`config.mk`:
```
export PLATFORM = asap7
export DESIGN_NAME = sprite_word_receiver
export DESIGN_NICKNAME = d
export VERILOG_FILES = /design/src/rtl/sprite_pkg.sv /design/src/rtl/sprite_field_unpack.sv /design/src/rtl/sprite_word_receiver.sv
export SDC_FILE = /design/constraint.sdc
export NUM_CORES = 1
export LEC_CHECK = 0
export BUFFER_PORTS_ARGS = -buffer_cell BUFx2_ASAP7_75t_R
export CORE_MARGIN = 1
export CORE_UTILIZATION = 58
export CORNER = TC
export DETAILED_ROUTE_END_ITERATION = 16
export HOLD_SLACK_MARGIN = 5.0
export PLACE_DENSITY = 0.84
export RECOVER_POWER = 25
export SETUP_SLACK_MARGIN = 40.0
export SLEW_MARGIN = 20
export SYNTH_ARGS = -nofsm -noshare
export SYNTH_HDL_FRONTEND = slang
export SYNTH_HIERARCHICAL = 1
export SYNTH_MINIMUM_KEEP_SIZE = 0
export SYNTH_SLANG_ARGS = --single-unit
```
`constraint.sdc`:
```
# times in ps, capacitances in fF
create_clock -name clk -period 576 [get_ports clk]
set_input_delay 0 -clock clk [delete_from_list [all_inputs] [get_ports clk]]
set_output_delay 0 -clock clk [all_outputs]
set_load 1 [all_outputs]
```
`src/rtl/sprite_pkg.sv`:
```
// Shared definitions for the sprite command word: field positions, widths and
// the receiver FSM state type.
package sprite_pkg;

    localparam int WORD_W  = 32;
    localparam int COORD_W = 10;
    localparam int OFF_W   = 9;
    localparam int ACT_W   = 3;

    // Word layout: {active, x, y, offset}
    localparam int ACT_HI = 31;
    localparam int ACT_LO = 29;
    localparam int X_HI   = 28;
    localparam int X_LO   = 19;
    localparam int Y_HI   = 18;
    localparam int Y_LO   = 9;
    localparam int OFF_HI = 8;
    localparam int OFF_LO = 0;

    typedef enum logic [1:0] {
        IDLE    = 2'd0,
        PENDING = 2'd1,
        WRITE   = 2'd2
    } state_e;

endpackage

```
`src/rtl/sprite_field_unpack.sv`:
```
// Combinational split of a sprite word into its fields, plus an inclusive
// unsigned bounds check of the coordinates.
module sprite_field_unpack
    import sprite_pkg::*;
#(
    parameter int X_MAX = 620,
    parameter int Y_MAX = 460
) (
    input  logic [WORD_W-1:0]  word,
    output logic [COORD_W-1:0] x,
    output logic [COORD_W-1:0] y,
    output logic [OFF_W-1:0]   offset,
    output logic [ACT_W-1:0]   active,
    output logic               in_range
);

    localparam logic [COORD_W-1:0] X_LIM = COORD_W'(X_MAX);
    localparam logic [COORD_W-1:0] Y_LIM = COORD_W'(Y_MAX);

    // NOTE: continuous assigns cover every output on every path, so no latch can be inferred.
    assign x        = word[X_HI:X_LO];
    assign y        = word[Y_HI:Y_LO];
    assign offset   = word[OFF_HI:OFF_LO];
    assign active   = word[ACT_HI:ACT_LO];
    assign in_range = (x <= X_LIM) && (y <= Y_LIM);

endmodule

```
`src/rtl/sprite_word_receiver.sv`:
```
// Receives the free-running sprite word, defers legal updates to the next frame
// boundary and commits them to the sprite register bank via write/ack.
module sprite_word_receiver
    import sprite_pkg::*;
#(
    parameter logic [4:0] REG_INDEX   = 5'd1,
    parameter int         X_MAX       = 620,
    parameter int         Y_MAX       = 460,
    parameter int         ACK_TIMEOUT = 15
) (
    input  logic               clk,
    input  logic               reset,
    input  logic [WORD_W-1:0]  in_word,
    input  logic               new_frame,
    input  logic               wr_ack,
    output logic               wr_en,
    output logic [4:0]         wr_addr,
    output logic [WORD_W-1:0]  wr_data,
    output logic [COORD_W-1:0] sprite_x,
    output logic [COORD_W-1:0] sprite_y,
    output logic [OFF_W-1:0]   sprite_offset,
    output logic [ACT_W-1:0]   sprite_active,
    output logic               range_err,
    output logic               timeout_err,
    output logic               busy
);

    localparam logic [7:0] TIMER_LAST = 8'(ACK_TIMEOUT - 1);

    state_e              state;
    logic [WORD_W-1:0]   in_q;
    logic [WORD_W-1:0]   last_word;
    logic [WORD_W-1:0]   pend_word;
    logic [7:0]          timer;
    logic                change;

    logic [WORD_W-1:0]   unpack_word;
    logic [COORD_W-1:0]  f_x;
    logic [COORD_W-1:0]  f_y;
    logic [OFF_W-1:0]    f_offset;
    logic [ACT_W-1:0]    f_active;
    logic                in_range;

    assign change = (in_q != last_word);

    // One unpacker serves both jobs: range-checking arrivals and decoding the committed word.
    assign unpack_word = (state == WRITE) ? pend_word : in_q;

    sprite_field_unpack #(
        .X_MAX (X_MAX),
        .Y_MAX (Y_MAX)
    ) u_unpack (
        .word     (unpack_word),
        .x        (f_x),
        .y        (f_y),
        .offset   (f_offset),
        .active   (f_active),
        .in_range (in_range)
    );

    // NOTE: all state uses non-blocking assignments so every register samples pre-edge values.
    always_ff @(posedge clk) begin
        if (reset) begin
            state         <= IDLE;
            in_q          <= '0;
            last_word     <= '0;
            pend_word     <= '0;
            timer         <= '0;
            wr_en         <= 1'b0;
            wr_addr       <= '0;
            wr_data       <= '0;
            sprite_x      <= '0;
            sprite_y      <= '0;
            sprite_offset <= '0;
            sprite_active <= '0;
            range_err     <= 1'b0;
            timeout_err   <= 1'b0;
            busy          <= 1'b0;
        end else begin
            in_q        <= in_word;
            wr_addr     <= REG_INDEX;
            range_err   <= 1'b0;
            timeout_err <= 1'b0;

            case (state)
                IDLE: begin
                    if (change) begin
                        last_word <= in_q;
                        if (in_range) begin
                            pend_word <= in_q;
                            state     <= PENDING;
                            busy      <= 1'b1;
                        end else begin
                            range_err <= 1'b1;
                        end
                    end
                end

                PENDING: begin
                    // A change arriving with new_frame stays unconsumed and is picked up after the write.
                    if (new_frame) begin
                        state   <= WRITE;
                        wr_en   <= 1'b1;
                        wr_data <= pend_word;
                        timer   <= '0;
                    end else if (change) begin
                        last_word <= in_q;
                        if (in_range) begin
                            pend_word <= in_q;
                        end else begin
                            range_err <= 1'b1;
                        end
                    end
                end

                WRITE: begin
                    if (wr_ack) begin
                        sprite_x      <= f_x;
                        sprite_y      <= f_y;
                        sprite_offset <= f_offset;
                        sprite_active <= f_active;
                        wr_en         <= 1'b0;
                        state         <= IDLE;
                        busy          <= 1'b0;
                    end else if (timer == TIMER_LAST) begin
                        // Clearing last_word makes the still-present word retrigger a write.
                        timeout_err <= 1'b1;
                        wr_en       <= 1'b0;
                        last_word   <= '0;
                        state       <= IDLE;
                        busy        <= 1'b0;
                    end else begin
                        timer <= timer + 8'd1;
                    end
                end

                default: begin
                    state <= IDLE;
                    wr_en <= 1'b0;
                    busy  <= 1'b0;
                end
            endcase
        end
    end

endmodule
```
Word-level counts from Yosys, hierarchy flattened
Cells that the tools add are included.

Reduce and logical (&&, ||, !) cells: 14. $lt $le $gt $ge: 2. Equal/unequal tests: 12. Add/subtract/negate cells: 1. Bitwise logic cells: 3. Multiplexer cells: 33.

Operator list (count): two-way mux 32 bit (8); case mux 32 bit (3 select lines) (1); case mux 32 bit (2 select lines) (1); inequality test 32 bit (1); two-way mux 8 bit (3); case mux 8 bit (2 select lines) (1); AND reduction 4 bit (4); inequality test 2 bit, second input constant (6); <= comparator 10 bit, second input constant (1); <= comparator 10 x 9 -> 1 bit, second input constant (1); two-way mux 1 bit (10); two-way mux 2 bit (5); adder 8 x 1 -> 8 bit, second input constant (1); equality test 8 x 4 -> 1 bit, second input constant (1); case mux 1 bit (3 select lines) (2); case mux 2 bit (3 select lines) (1); AND reduction 2 bit (3); nonzero test 2 bit (2); inequality test 3 x 2 -> 1 bit, second input constant (1); NOT 1 bit (3); AND reduction 3 bit (1); nonzero test 3 bit (1); OR reduction 3 bit (1); equality test 2 x 1 -> 1 bit, second input constant (1); 5 further kinds (5).

Output and inout bits: 73. Input bits: 36. Logic and storage cells: 80. Bits in registers: 179.

Depth between registers and ports, before layout
Gate-level depths: netlist (run 1).

Word-level depth: 8. Gate-level depth with buffers: 14. Gate-level depth less buffers: 10.

Cells and area by module
The synthesis (run 1) kept the hierarchy.

By module, submodules not included: sprite_word_receiver (area an instance 105.618 um2, cells each 736, times used 1); sprite_field_unpack (area an instance 3.383 um2, cells each 42, times used 1).

Least setup slack after synthesis (run 1)
OpenSTA, ideal clock, no wires.

Kind: reg-to-reg. From: register state[1]. To: register pend_word[10]. Arrival: 440.4 ps. Setup time: 7.5 ps. Stages on the path, launching flop included: 15. Slack: 128.1 ps. Period minus slack after synthesis: 447.9 ps. Cells stage by stage: DFFHQNx1 BUFx2 INVx1 BUFx2 NAND2x1 BUFx2 AOI21x1 OA211x2 OA211x2 AOI211x1 AND3x1 OA31x2 BUFx2 AO21x1 AOI21x1.

Cells in the longest elaborated chain, start to end: 8.

RTL lines: from (decl) (line sprite_word_receiver.sv:30) `state_e state;`; from (signal assigned) (line sprite_word_receiver.sv:64) `state <= IDLE;`; from (signal assigned) (line sprite_word_receiver.sv:91) `state <= PENDING;`; from (signal assigned) (line sprite_word_receiver.sv:102) `state <= WRITE;`; equality test 2 bit (*) (line sprite_word_receiver.sv:47) `assign unpack_word = (state == WRITE) ? pend_word : in_q;`; two-way mux 32 bit (*) (line sprite_word_receiver.sv:47); net unpack_word[21] (line sprite_word_receiver.sv:37) `logic [WORD_W-1:0] unpack_word;`; <= comparator 10 bit (*) (line sprite_field_unpack.sv:25) `assign in_range = (x <= X_LIM) && (y <= Y_LIM);`; logical AND 1 bit (*) (line sprite_field_unpack.sv:25); net in_range (line sprite_word_receiver.sv:42) `logic in_range;`; two-way mux 32 bit (*) (2 in series); two-way mux 32 bit; case mux 32 bit (2 select lines) (*) (line sprite_word_receiver.sv:85) `case (state)`; to (signal assigned) (line sprite_word_receiver.sv:90) `pend_word <= in_q;`; to (signal assigned) (line sprite_word_receiver.sv:109) `pend_word <= in_q;`; to (decl) (line sprite_word_receiver.sv:33) `logic [WORD_W-1:0] pend_word;`.

Mark *: on every way through the listed nets, which the timed path passes. The rest lies on a longest branch. The select of a mux whose other input is x is not followed. A chain may end at the register's enable or synchronous reset.

Worst setup path after layout (run 1)
From: register state[1]. To: register pend_word[4].

Cells in the longest elaborated chain, start to end: 8.

RTL lines (line): equality test 2 bit (*) (sprite_word_receiver.sv:47); two-way mux 32 bit (*) (sprite_word_receiver.sv:47); net unpack_word[11] (sprite_word_receiver.sv:37); <= comparator 10 x 9 -> 1 bit (*) (sprite_field_unpack.sv:25); logical AND 1 bit (*) (sprite_field_unpack.sv:25); net in_range (sprite_word_receiver.sv:42); two-way mux 32 bit (*) (2 in series); two-way mux 32 bit; case mux 32 bit (2 select lines) (*) (sprite_word_receiver.sv:85).

Marks and branches as above.

==> reports/qor.yml, run 1 <==
status:
  status: "completed"
routing:
  drt-total-wl_um: 2240
  vias: 7706
  remaining_drc_errors: 0
  first_pass_iters: 4
  viasPerCell: 6.97
  dr.first_iter.drc_count: 293
  wire_per_inst_um: 2.02
  drtAntennaViolNets: 0
clock_tree:
  root_buffer: "BUFx4"
  clock_sinks: 175
  cts-htree-levels: 4
  postCtsSetupBuffers: 0
  tritoncts: "done"
  clk-insertion-delay-late_ps: 88
  numCtsBuffers: 17
  cts_max_path_buffers: 2
  clk_pin_slew_ps: 17
  cts-resized-gates: 0
setup_path:
  cp_cell_sequence: "INVx1 > BUFx3 > AND3x1 > AOI21x1 > OA211x2 > OR3x1 > AOI211x1 > AND3x1 > OA31x2 > AO21x1 > AOI21x1"
  critical_path_arrival_ps: 576
  critPathCaptureType: "flip-flop"
  cpPeakStageDelay_ps: 79
  startpoint_type: "flip-flop"
  criticalPathCategory: "flip-flop to flip-flop"
  crit_slowest_cell: "OA31x2"
  crit_family: "compound AO/OA/AOI/OAI gates"
  cp.buffers_inverters: 2
  cp_max_fo: 38
  crit_required_ps: 653
min_path:
  hold_class: "input port to flip-flop"
sta:
  timing.final.crit_share_pct: 86.6
  skew_ps: 8.01
  finalHoldViolCount: 0
  max_freq_mhz: 2000
  period_minus_slack_ps: 499
  max-slew-margin-rel_pct: 7.69
  tightest_slew_ps: 295
  setup_viol: 0
  rsz0062_at_grt: "no"
  slew_violations: 0
  tns_ps: 0
  hold-worst-slack_ps: 3.87
floorplan:
  start_util_pct: 59.1
  die_x_um: 15.7
  dieArea_um2: 247
  ios: 109
  die_h_um: 15.7
  rows: 50
  coreArea_um2: 184
global_route:
  grt_max_degree: 103
  track_usage_pct: 11.3
  overflow: 0
  grt_pass1_wl_um: 3580
  grt_pass1_vias: 7316
yosys:
  syn_avg_cell_area_um2: 0.140
  post_synth_num_cell_types: 32
  synthesis.instances: 778
  async_reset_ff_share_pct: 0
  ys_ff_latch: 175
  yosysMostFrequentCell: "DFFHQNx1"
  synth_area_leaders: "DFFHQNx1 47%, OA211x2 7.5%, AOI21x1 7.1%"
  yosys.area.top_type: "DFFHQNx1"
  synth_warnings: 33
  netlist_area_um2: 109
  yosys.area.top_type_share_pct: 46.8
  ys_top_cells_by_count: "175 x DFFHQNx1, 80 x BUFx2, 80 x INVx1, 70 x NAND2x1, 70 x OA211x2"
  synthFlopType: "DFFHQNx1"
  synth-seq-area-share_pct: 46.8
flow_run:
  drv_cap: 0
power:
  ir_drop_mv: 3.22
  p_leak_nw: 118
  cellPowerDensity_mw_per_mm2: 7890
cells_and_area:
  final_nets: 1029
  areaGrowthSynthToFinish_pct: 20.8
  antennaDiodeCount: 0
  drive_above_1_share_pct: 46.4
place:
  gp_congestion: 0.570
  hpwlAfterDp_um: 1430
  io_buffers: 104
## worst paths after layout
check                      from             to  slack, ps  cells after the start
setup reg to reg       state[1]   pend_word[4]         77                     11
setup / recovery       state[1]   pend_word[4]         77                     11
hold reg to reg   last_word[26]  last_word[26]         55                      1
hold / removal            reset          wr_en          4                      3
## where the power goes
| part | switching [mW] | total, mW | internal, mW |
|---|---|---|---|
| combinational | 0.124 | 0.235 | 0.111 |
| sequential | 0.0416 | 0.472 | 0.430 |
| clock | 0.139 | 0.333 | 0.194 |
| total | 0.305 | 1.04 | 0.735 |
## cells by family (layout without fill, tap and decap cells)
logic type | after synthesis | in the layout | share of synthesized area, %
compound gates | 215 | 215 | 23.1
flops | 175 | 175 | 46.8
xor+xnor | 34 | 34 | 5.00
simple gates | 183 | 183 | 15.1
other cells | 1 | 4 | 0.0401
buf+inv | 170 | 395 | 9.90
## cells in the final DEF, fill, tap and decap left out, types with 4 or more instances in the layout
| cell | instances |
|---|---|
| AO21x1 | 36 |
| OAI22x1 | 32 |
| OR3x1 | 7 |
| BUFx2 | 275 |
| DFFHQNx1 | 175 |
| AOI21x1 | 66 |
| AND3x1 | 43 |
| TIELOx1 | 4 |
| NAND2x1 | 70 |
| AND2x2 | 38 |
| OAI21x1 | 4 |
| OA211x2 | 70 |
| BUFx10 | 19 |
| INVx1 | 79 |
| BUFx3 | 6 |
| OR5x1 | 4 |
| XOR2x2 | 32 |
| OR4x1 | 8 |
| NOR2x1 | 5 |
## registers in the layout (all words and copies together) (netlist names), 2 cells and up
register	count
in_q	32
last_word	32
pend_word	32
wr_data	32
sprite_x	10
sprite_y	10
sprite_offset	9
timer	8
sprite_active	3
state	2
## timing repair
| action | in CTS | in global routing |
|---|---|---|
| endpoints found under the hold margin | 43 | 0 |
| hold buffers | 170 | 0 |
| endpoints found under the setup margin | 0 | 0 |
## layer usage
metal	up-vias	routed length [um]	part of all wire (%)	track usage (%)
M1	3008	-	-	-
M7	-	0	0	0
M3	494	1140	51	23.5
M6	0	0	0	0
M2	4117	803	36	25.1
M5	0	74	3.3	2.97
M4	87	217	9.7	3.22
## final cells by class
class                      count  area [um^2]
sequential                   175         51.0
clock inverter                 7        0.875
timing repair buffer         283         20.9
fill                         807         52.7
multi-input combinational    432         47.1
tie                            4        0.175
tap                          100         2.92
inverter                      80         3.51
clock buffer                  25         5.21
## through the flow
stage	util, %	instances	setup slack, ps	power [mW]	cell area [um^2]
global route	71.4	1106	63.4	1.06	132
floorplan	-	781	128	0.673	109
CTS	71.4	1106	89.3	1.04	132
finish	71.4	1106	77.0	1.04	132
global placement	61.4	904	105	0.692	113
detailed placement	61.4	904	95.9	0.696	113
## worst reg2reg max path: cells and delay by family (launching register included)
family	cells	stage delay [ps]
simple gates	3	120
buf+inv	2	79
compound gates	6	216
flops	1	76
Note: power is estimated with default switching activity, not from simulation.
==> run 2: changes to the inputs <==
- BUFFER_PORTS_ARGS: -buffer_cell BUFx2_ASAP7_75t_R -> -buffer_cell BUFx3_ASAP7_75t_R
- SETUP_SLACK_MARGIN: 40.0 -> unset
- SYNTH_HIERARCHICAL: 1 -> unset
- SYNTH_MINIMUM_KEEP_SIZE: 0 -> unset
==> run 2 against run 1 <==
Register-to-register slack better by 70 ps; die area down 1.4%; combinational power fell by 12%; the run now ends with max-slew violations unresolved; count of clock-buffer cells in the layout grew 4; flip-flop and latch count unchanged; hold slack better by 6.0 ps; largest power group unchanged; first-iteration DRC count shrank 16%; fmax is 16% higher.
==> reports/qor.yml, run 2 <==
sta:
  rsz0062_at_grt: "no"  # unchanged
  period_minus_slack_ps: 429  # was 499 ps
  skew_ps: 6.34  # was 8.01 ps
  tightest_slew_ps: 348  # was 295 ps
  setup_viol: 0  # unchanged
  max-slew-margin-rel_pct: -8.67  # was 7.69%
  slew_violations: 61  # was 0
  tns_ps: 0  # unchanged
  max_freq_mhz: 2330  # was 2000 MHz
  finalHoldViolCount: 0  # unchanged
  timing.final.crit_share_pct: 74.5  # was 86.6%
power:
  swShare_pct: 26.8  # was 29.3%
  combPwrFrac_pct: 21.0  # was 22.6%
  p_int_uw: 725  # was 735 uW
  p_leak_nw: 121  # was 118 nW
  switchingPower_uw: 265  # was 305 uW
  power.share.sequential_pct: 46.4  # was 45.4%
  cellPowerDensity_mw_per_mm2: 7480  # was 7890 mW/mm^2
  ir_drop_mv: 2.43  # was 3.22 mV
  pwr-share-clk_pct: 32.7  # was 32.0%
routing:
  wire_per_inst_um: 1.94  # was 2.02 um
  first_pass_iters: 4  # unchanged
  drt-total-wl_um: 2150  # was 2240 um
  dr.first_iter.drc_count: 246  # was 293
  remaining_drc_errors: 0  # unchanged
  vias: 7714  # was 7706
  drtAntennaViolNets: 0  # unchanged
  viasPerCell: 6.95  # was 6.97
clock_tree:
  tritoncts: "done"  # unchanged
  cts_max_path_buffers: 2  # unchanged
  clk-insertion-delay-late_ps: 86  # was 88 ps
  clk_pin_slew_ps: 16  # was 17 ps
  postCtsSetupBuffers: 0  # unchanged
  numCtsBuffers: 17  # unchanged
  cts-htree-levels: 4  # unchanged
  root_buffer: "BUFx4"  # unchanged
  clock_sinks: 175  # unchanged
cells_and_area:
  final_nets: 1035  # was 1029
  antennaDiodeCount: 0  # unchanged
  mostFrequentLayoutCells: "231 x BUFx2, 175 x DFFHQNx1, 77 x INVx1"  # was 275 x BUFx2, 175 x DFFHQNx1, 79 x INVx1
  layout_commonest_cell: "BUFx2"  # unchanged
  areaGrowthSynthToFinish_pct: 23.4  # was 20.8%
  finalInstanceArea_um2: 132  # about the same
  nFillCells: 808  # was 807
  drive_above_1_share_pct: 46.2  # was 46.4%
global_route:
  grt_pass1_vias: 7340  # was 7316
  track_usage_pct: 10.8  # was 11.3%
  overflow: 0  # unchanged
  grt_pass1_wl_um: 3440  # was 3580 um
  grt_max_degree: 69  # was 103
place:
  gp_congestion: 0.557  # was 0.570
  hpwlAfterDp_um: 1370  # was 1430 um
  io_buffers: 104  # unchanged
  placed_area_um2: 115  # was 113 um^2
yosys:
  synth_comb_area_leader: "simple AND/OR/NAND/NOR gates"  # was compound AO/OA/AOI/OAI gates
  ys_ff_latch: 175  # unchanged
  async_reset_ff_share_pct: 0  # unchanged
  synthesis.instances: 759  # was 778
  synth-seq-area-share_pct: 47.6  # was 46.8%
  yosys.area_share.simple_pct: 22.1  # was 15.1%
  synthFlopType: "DFFHQNx1"  # unchanged
  synth_area_leaders: "DFFHQNx1 48%, OA211x2 7.2%, OR3x1 6.0%"  # was DFFHQNx1 47%, OA211x2 7.5%, AOI21x1 7.1%
  synth_adder_area_share_pct: 0  # unchanged
  yosysMostFrequentCell: "DFFHQNx1"  # unchanged
  netlist_area_um2: 107  # was 109 um^2
  ys_top_cells_by_count: "175 x DFFHQNx1, 77 x INVx1, 74 x OR3x1, 69 x NAND2x1, 66 x OA211x2"  # was 175 x DFFHQNx1, 80 x BUFx2, 80 x INVx1, 70 x NAND2x1, 70 x OA211x2
  synth_xor_area_share_pct: 5.23  # was 5.00%
  yosys.area.top_type: "DFFHQNx1"  # unchanged
  synth_compound_area_share_pct: 17.3  # was 23.1%
  yosys.area.top_type_share_pct: 47.6  # was 46.8%
  syn_avg_cell_area_um2: 0.141  # was 0.140 um^2
  post_synth_num_cell_types: 30  # was 32
  synth_warnings: 1  # was 33
floorplan:
  rows: 50  # unchanged
  start_util_pct: 58.6  # was 59.1%
  dieArea_um2: 243  # was 247 um^2
  coreArea_um2: 183  # was 184 um^2
  ios: 109  # unchanged
  die_h_um: 15.6  # was 15.7 um
  die_x_um: 15.6  # was 15.7 um
flow_run:
  drv_cap: 0  # unchanged
status:
  status: "finished, violations left"  # was completed
  violations: "max-slew violations"
min_path:
  hold_class: "input port to flip-flop"  # unchanged
setup_path:
  crit_required_ps: 647  # was 653 ps
  critPathCaptureType: "flip-flop"  # unchanged
  startpoint_type: "flip-flop"  # unchanged
  critical_path_arrival_ps: 501  # was 576 ps
  criticalPathCategory: "flip-flop to flip-flop"  # unchanged
  cp_max_fo: 38  # unchanged
==> run 2: changes by cell type in the layout (fill, tap and decap cells not counted), moves of 31 or more <==
cell	before	now
OR3x1	7	74
BUFx2	275	231
AO21x1	36	5
AOI21x1	66	1
OAI22x1	32	0
BUFx3	6	54
==> run 2: worst paths after layout <==
path	startpoint	to	slack [ps]	depth (start not counted)
max	state[1]	pend_word[10]	147	7
min	new_frame	wr_en	10	6
max reg2reg	state[1]	pend_word[10]	147	7
min reg2reg	last_word[31]	last_word[31]	66	2
==> run 2: power groups by stage <==
| stage | Combinational (mW) | Sequential, mW | Clock (mW) |
|---|---|---|---|
| 2_1_floorplan | 0.164 | 0.463 | 0 |
| 3_3_place_gp | 0.187 | 0.469 | 0 |
| 3_5_place_dp | 0.190 | 0.470 | 0 |
| 4_1_cts | 0.210 | 0.459 | 0.325 |
| 5_1_grt | 0.217 | 0.461 | 0.336 |
| 6_report | 0.207 | 0.459 | 0.324 |
==> run 2: routing by layer <==
metal / vias up / routed length, um / global-route usage (%)
M1: 3034 / - / -
M2: 4125 / 794 / 23.7
M3: 469 / 1070 / 22.1
M4: 84 / 210 / 3.40
M5: 2 / 69 / 3.53
M6: 0 / 2 / 0
M7: - / 0 / 0
==> run 2: cell families after synthesis <==
group	after synthesis
buffers and inverters	140
XOR/XNOR	35
AO/OA/AOI/OAI	144
flip-flops	175
AND/OR/NAND/NOR	264
other	1
==> run 2: layout make-up <==
class                           count  area, um^2  share of cell area [%]
Clock inverter                      1      0.0729                  0.0551
Multi-Input combinational cell    443        47.9                    36.2
Sequential cell                   175        51.0                    38.6
Tie cell                            4       0.175                   0.132
Inverter                           78        3.43                    2.59
Timing Repair Buffer              280        21.2                    16.0
Tap cell                          100        2.92                    2.20
Clock buffer                       29        5.60                    4.23
==> run 2: worst max-delay path, cell delays in order (launching register included) <==
cell	delay (ps)
DFFHQNx1	78
INVx2	27
AND2x2	68
OR4x1	53
AO32x1	31
AND4x1	23
NAND2x2	75
AOI211x1	46
==> run 2: per-stage QoR <==
step	util, %	hold slack, ps	worst slack (ps)	power, mW	instances
global placement	62.8	21.4	169	0.656	909
global route	72.3	7.98	133	1.01	1110
finish	72.3	9.85	147	0.990	1110
CTS	72.7	5.64	156	0.993	1110
floorplan	-	6.05	238	0.626	762
detailed placement	62.8	21.4	157	0.660	909
==> run 2: repair_timing <==
item                      in CTS  in global routing
hold buffers                 171                  0
resized for setup              0                  0
hold endpoints to repair      69                  0
==> run 3: changes to the inputs <==
- clock period: 576 -> 420 ps (I/O delays scaled with it)
==> run 3 against run 2 <==
The flow now finishes without violations; count of clock-buffer cells in the layout is 4 lower; utilization grew 0.16 points; via count decreased by 0.66%; register-to-register slack worse by 110 ps; clock skew fell by 0.73 ps; sequential share of layout area fell by 0.085 points; clock power rose by 28%; sequential power rose by 37%; die area did not move.
==> reports/qor.yml, run 3 (synthesized netlist as in run 2, its figures left out) <==
routing:
  wire_per_inst_um: 1.88  # was 1.94 um
  m4_length_um: 201  # was 210 um
  drtAntennaViolNets: 0  # unchanged
  dr.first_iter.drc_count: 262  # was 246
  wirelength_m2_um: 802  # was 794 um
  viasPerCell: 6.85  # was 6.95
  first_pass_iters: 4  # unchanged
  dr_wl_m3_um: 1040  # was 1070 um
  drt-total-wl_um: 2110  # was 2150 um
  vias: 7663  # was 7714
  remaining_drc_errors: 0  # unchanged
clock_tree:
  clk_pin_slew_ps: 16  # about the same
  tritoncts: "done"  # unchanged
  clock_sinks: 175  # unchanged
  cts-htree-levels: 4  # unchanged
  root_buffer: "BUFx4"  # unchanged
  numCtsBuffers: 17  # unchanged
  clk-insertion-delay-late_ps: 85  # was 86 ps
  postCtsSetupBuffers: 0  # unchanged
  cts_max_path_buffers: 2  # unchanged
floorplan:
  start_util_pct: 58.6  # unchanged
  coreArea_um2: 183  # unchanged
  dieArea_um2: 243  # unchanged
  die_x_um: 15.6  # unchanged
  die_h_um: 15.6  # unchanged
  ios: 109  # unchanged
  rows: 50  # unchanged
place:
  io_buffers: 104  # unchanged
  gp_congestion: 0.580  # was 0.557
  hpwlAfterDp_um: 1360  # was 1370 um
  place_ws_ps: 52.3  # was 157 ps
  placed_cells: 916  # was 909
setup_path:
  startpoint_type: "flip-flop"  # unchanged
  critPathCaptureType: "flip-flop"  # unchanged
  criticalPathCategory: "flip-flop to flip-flop"  # unchanged
  critical_path_arrival_ps: 459  # was 501 ps
  cp_max_fo: 34  # was 38
  rr_worst_depth: 9  # was 7
  crit_required_ps: 495  # was 647 ps
cells_and_area:
  antennaDiodeCount: 0  # unchanged
  layoutNonFillerInstCount: 1118  # was 1110
  mostFrequentLayoutCells: "232 x BUFx2, 175 x DFFHQNx1, 77 x INVx1"  # was 231 x BUFx2, 175 x DFFHQNx1, 77 x INVx1
  nFillCells: 813  # was 808
  layout_commonest_cell: "BUFx2"  # unchanged
  drive_above_1_share_pct: 46.7  # was 46.2%
  areaGrowthSynthToFinish_pct: 23.6  # was 23.4%
  final_nets: 1042  # was 1035
  multi_input_area_um2: 47.9  # unchanged
  regArea_um2: 51.0  # unchanged
sta:
  skew_ps: 5.61  # was 6.34 ps
  max-slew-margin-rel_pct: 0.945  # was -8.67%
  tightest_slew_ps: 317  # was 348 ps
  rsz0062_at_grt: "no"  # unchanged
  finalHoldViolCount: 0  # unchanged
  setup_viol: 0  # unchanged
  period_minus_slack_ps: 383  # was 429 ps
  worst_slack_ps: 36.6  # was 147 ps
  timing.final.crit_share_pct: 91.3  # was 74.5%
  tns_ps: 0  # unchanged
  slew_violations: 0  # was 61
  max_freq_mhz: 2610  # was 2330 MHz
global_route:
  track_usage_pct: 10.5  # was 10.8%
  grt_max_degree: 100  # was 69
  overflow: 0  # unchanged
  grt_pass1_vias: 7195  # was 7340
  grt_pass1_wl_um: 3340  # was 3440 um
flow_run:
  drv_cap: 0  # unchanged
power:
  p_leak_nw: 121  # about the same
  cellPowerDensity_mw_per_mm2: 10000  # was 7480 mW/mm^2
  ir_drop_mv: 3.37  # was 2.43 mV
status:
  status: "completed"  # was finished, violations left
min_path:
  min_path_cells: 7  # was 6
  hold_class: "input port to flip-flop"  # unchanged
[run 3: cell types whose count changed in the layout (fill, tap and decap cells not counted)]
cell / change
INVx3: +2
INVx5: +3
BUFx10: +1
BUFx2: +1
BUFx24: -2
BUFx6f: +3
[run 3: final cells by class]
| class | count | area share (%) |
|---|---|---|
| clock buffers | 25 | 3.55 |
| clock inverters | 6 | 0.396 |
| inverters | 78 | 2.58 |
| multi-input cells | 443 | 36.1 |
| flip-flops and latches | 175 | 38.5 |
| well taps | 100 | 2.20 |
| tie cells | 4 | 0.132 |
| repair buffers | 287 | 16.5 |
[run 3: stage by stage]
stage | instance area [um^2] | utilization [%] | hold WS (ps) | power [mW]
after floorplan | 107 | - | 6.05 | 0.859
after global placement | 116 | 63.3 | 21.3 | 0.904
after detailed placement | 116 | 63.3 | 21.4 | 0.910
after CTS | 133 | 72.9 | 5.05 | 1.34
after global routing | 133 | 72.5 | 11.5 | 1.36
final | 133 | 72.5 | 14.3 | 1.33
[run 3: critical path, cell delays in order, from the launching register on]
cell	delay, ps
DFFHQNx1	74
INVx2	29
AND2x2	49
OR4x1	28
AO32x1	24
AND4x1	38
BUFx3	50
AND4x1	42
AO21x1	19
BUFx2	17
[run 3: what timing repair did]
| item | in CTS | in global routing |
|---|---|---|
| resized for setup | 0 | 0 |
| hold endpoints to repair | 84 | 5 |
| hold buffers | 169 | 2 |
[run 3: worst paths after layout]
path	from	end	slack, ps
max	state[1]	state[0]	37
min	new_frame	state[0]	14
max reg2reg	state[1]	state[0]	37
min reg2reg	last_word[31]	last_word[31]	66
[run 3: routing by layer]
metal,GRT usage [%],share of wire (%),vias up
M7,0,0,-
M6,0,0,0
M5,3.00,2.8,0
M4,3.64,9.5,81
M3,21.4,50,470
M2,23.4,38,4063
M1,-,-,3049
[run 3: where the power goes]
part	switching (mW)	internal, mW	leakage (nW)
clock	0.180	0.234	7.52
combinational	0.142	0.145	74.4
sequential	0.0500	0.579	39.2
total	0.372	0.959	121
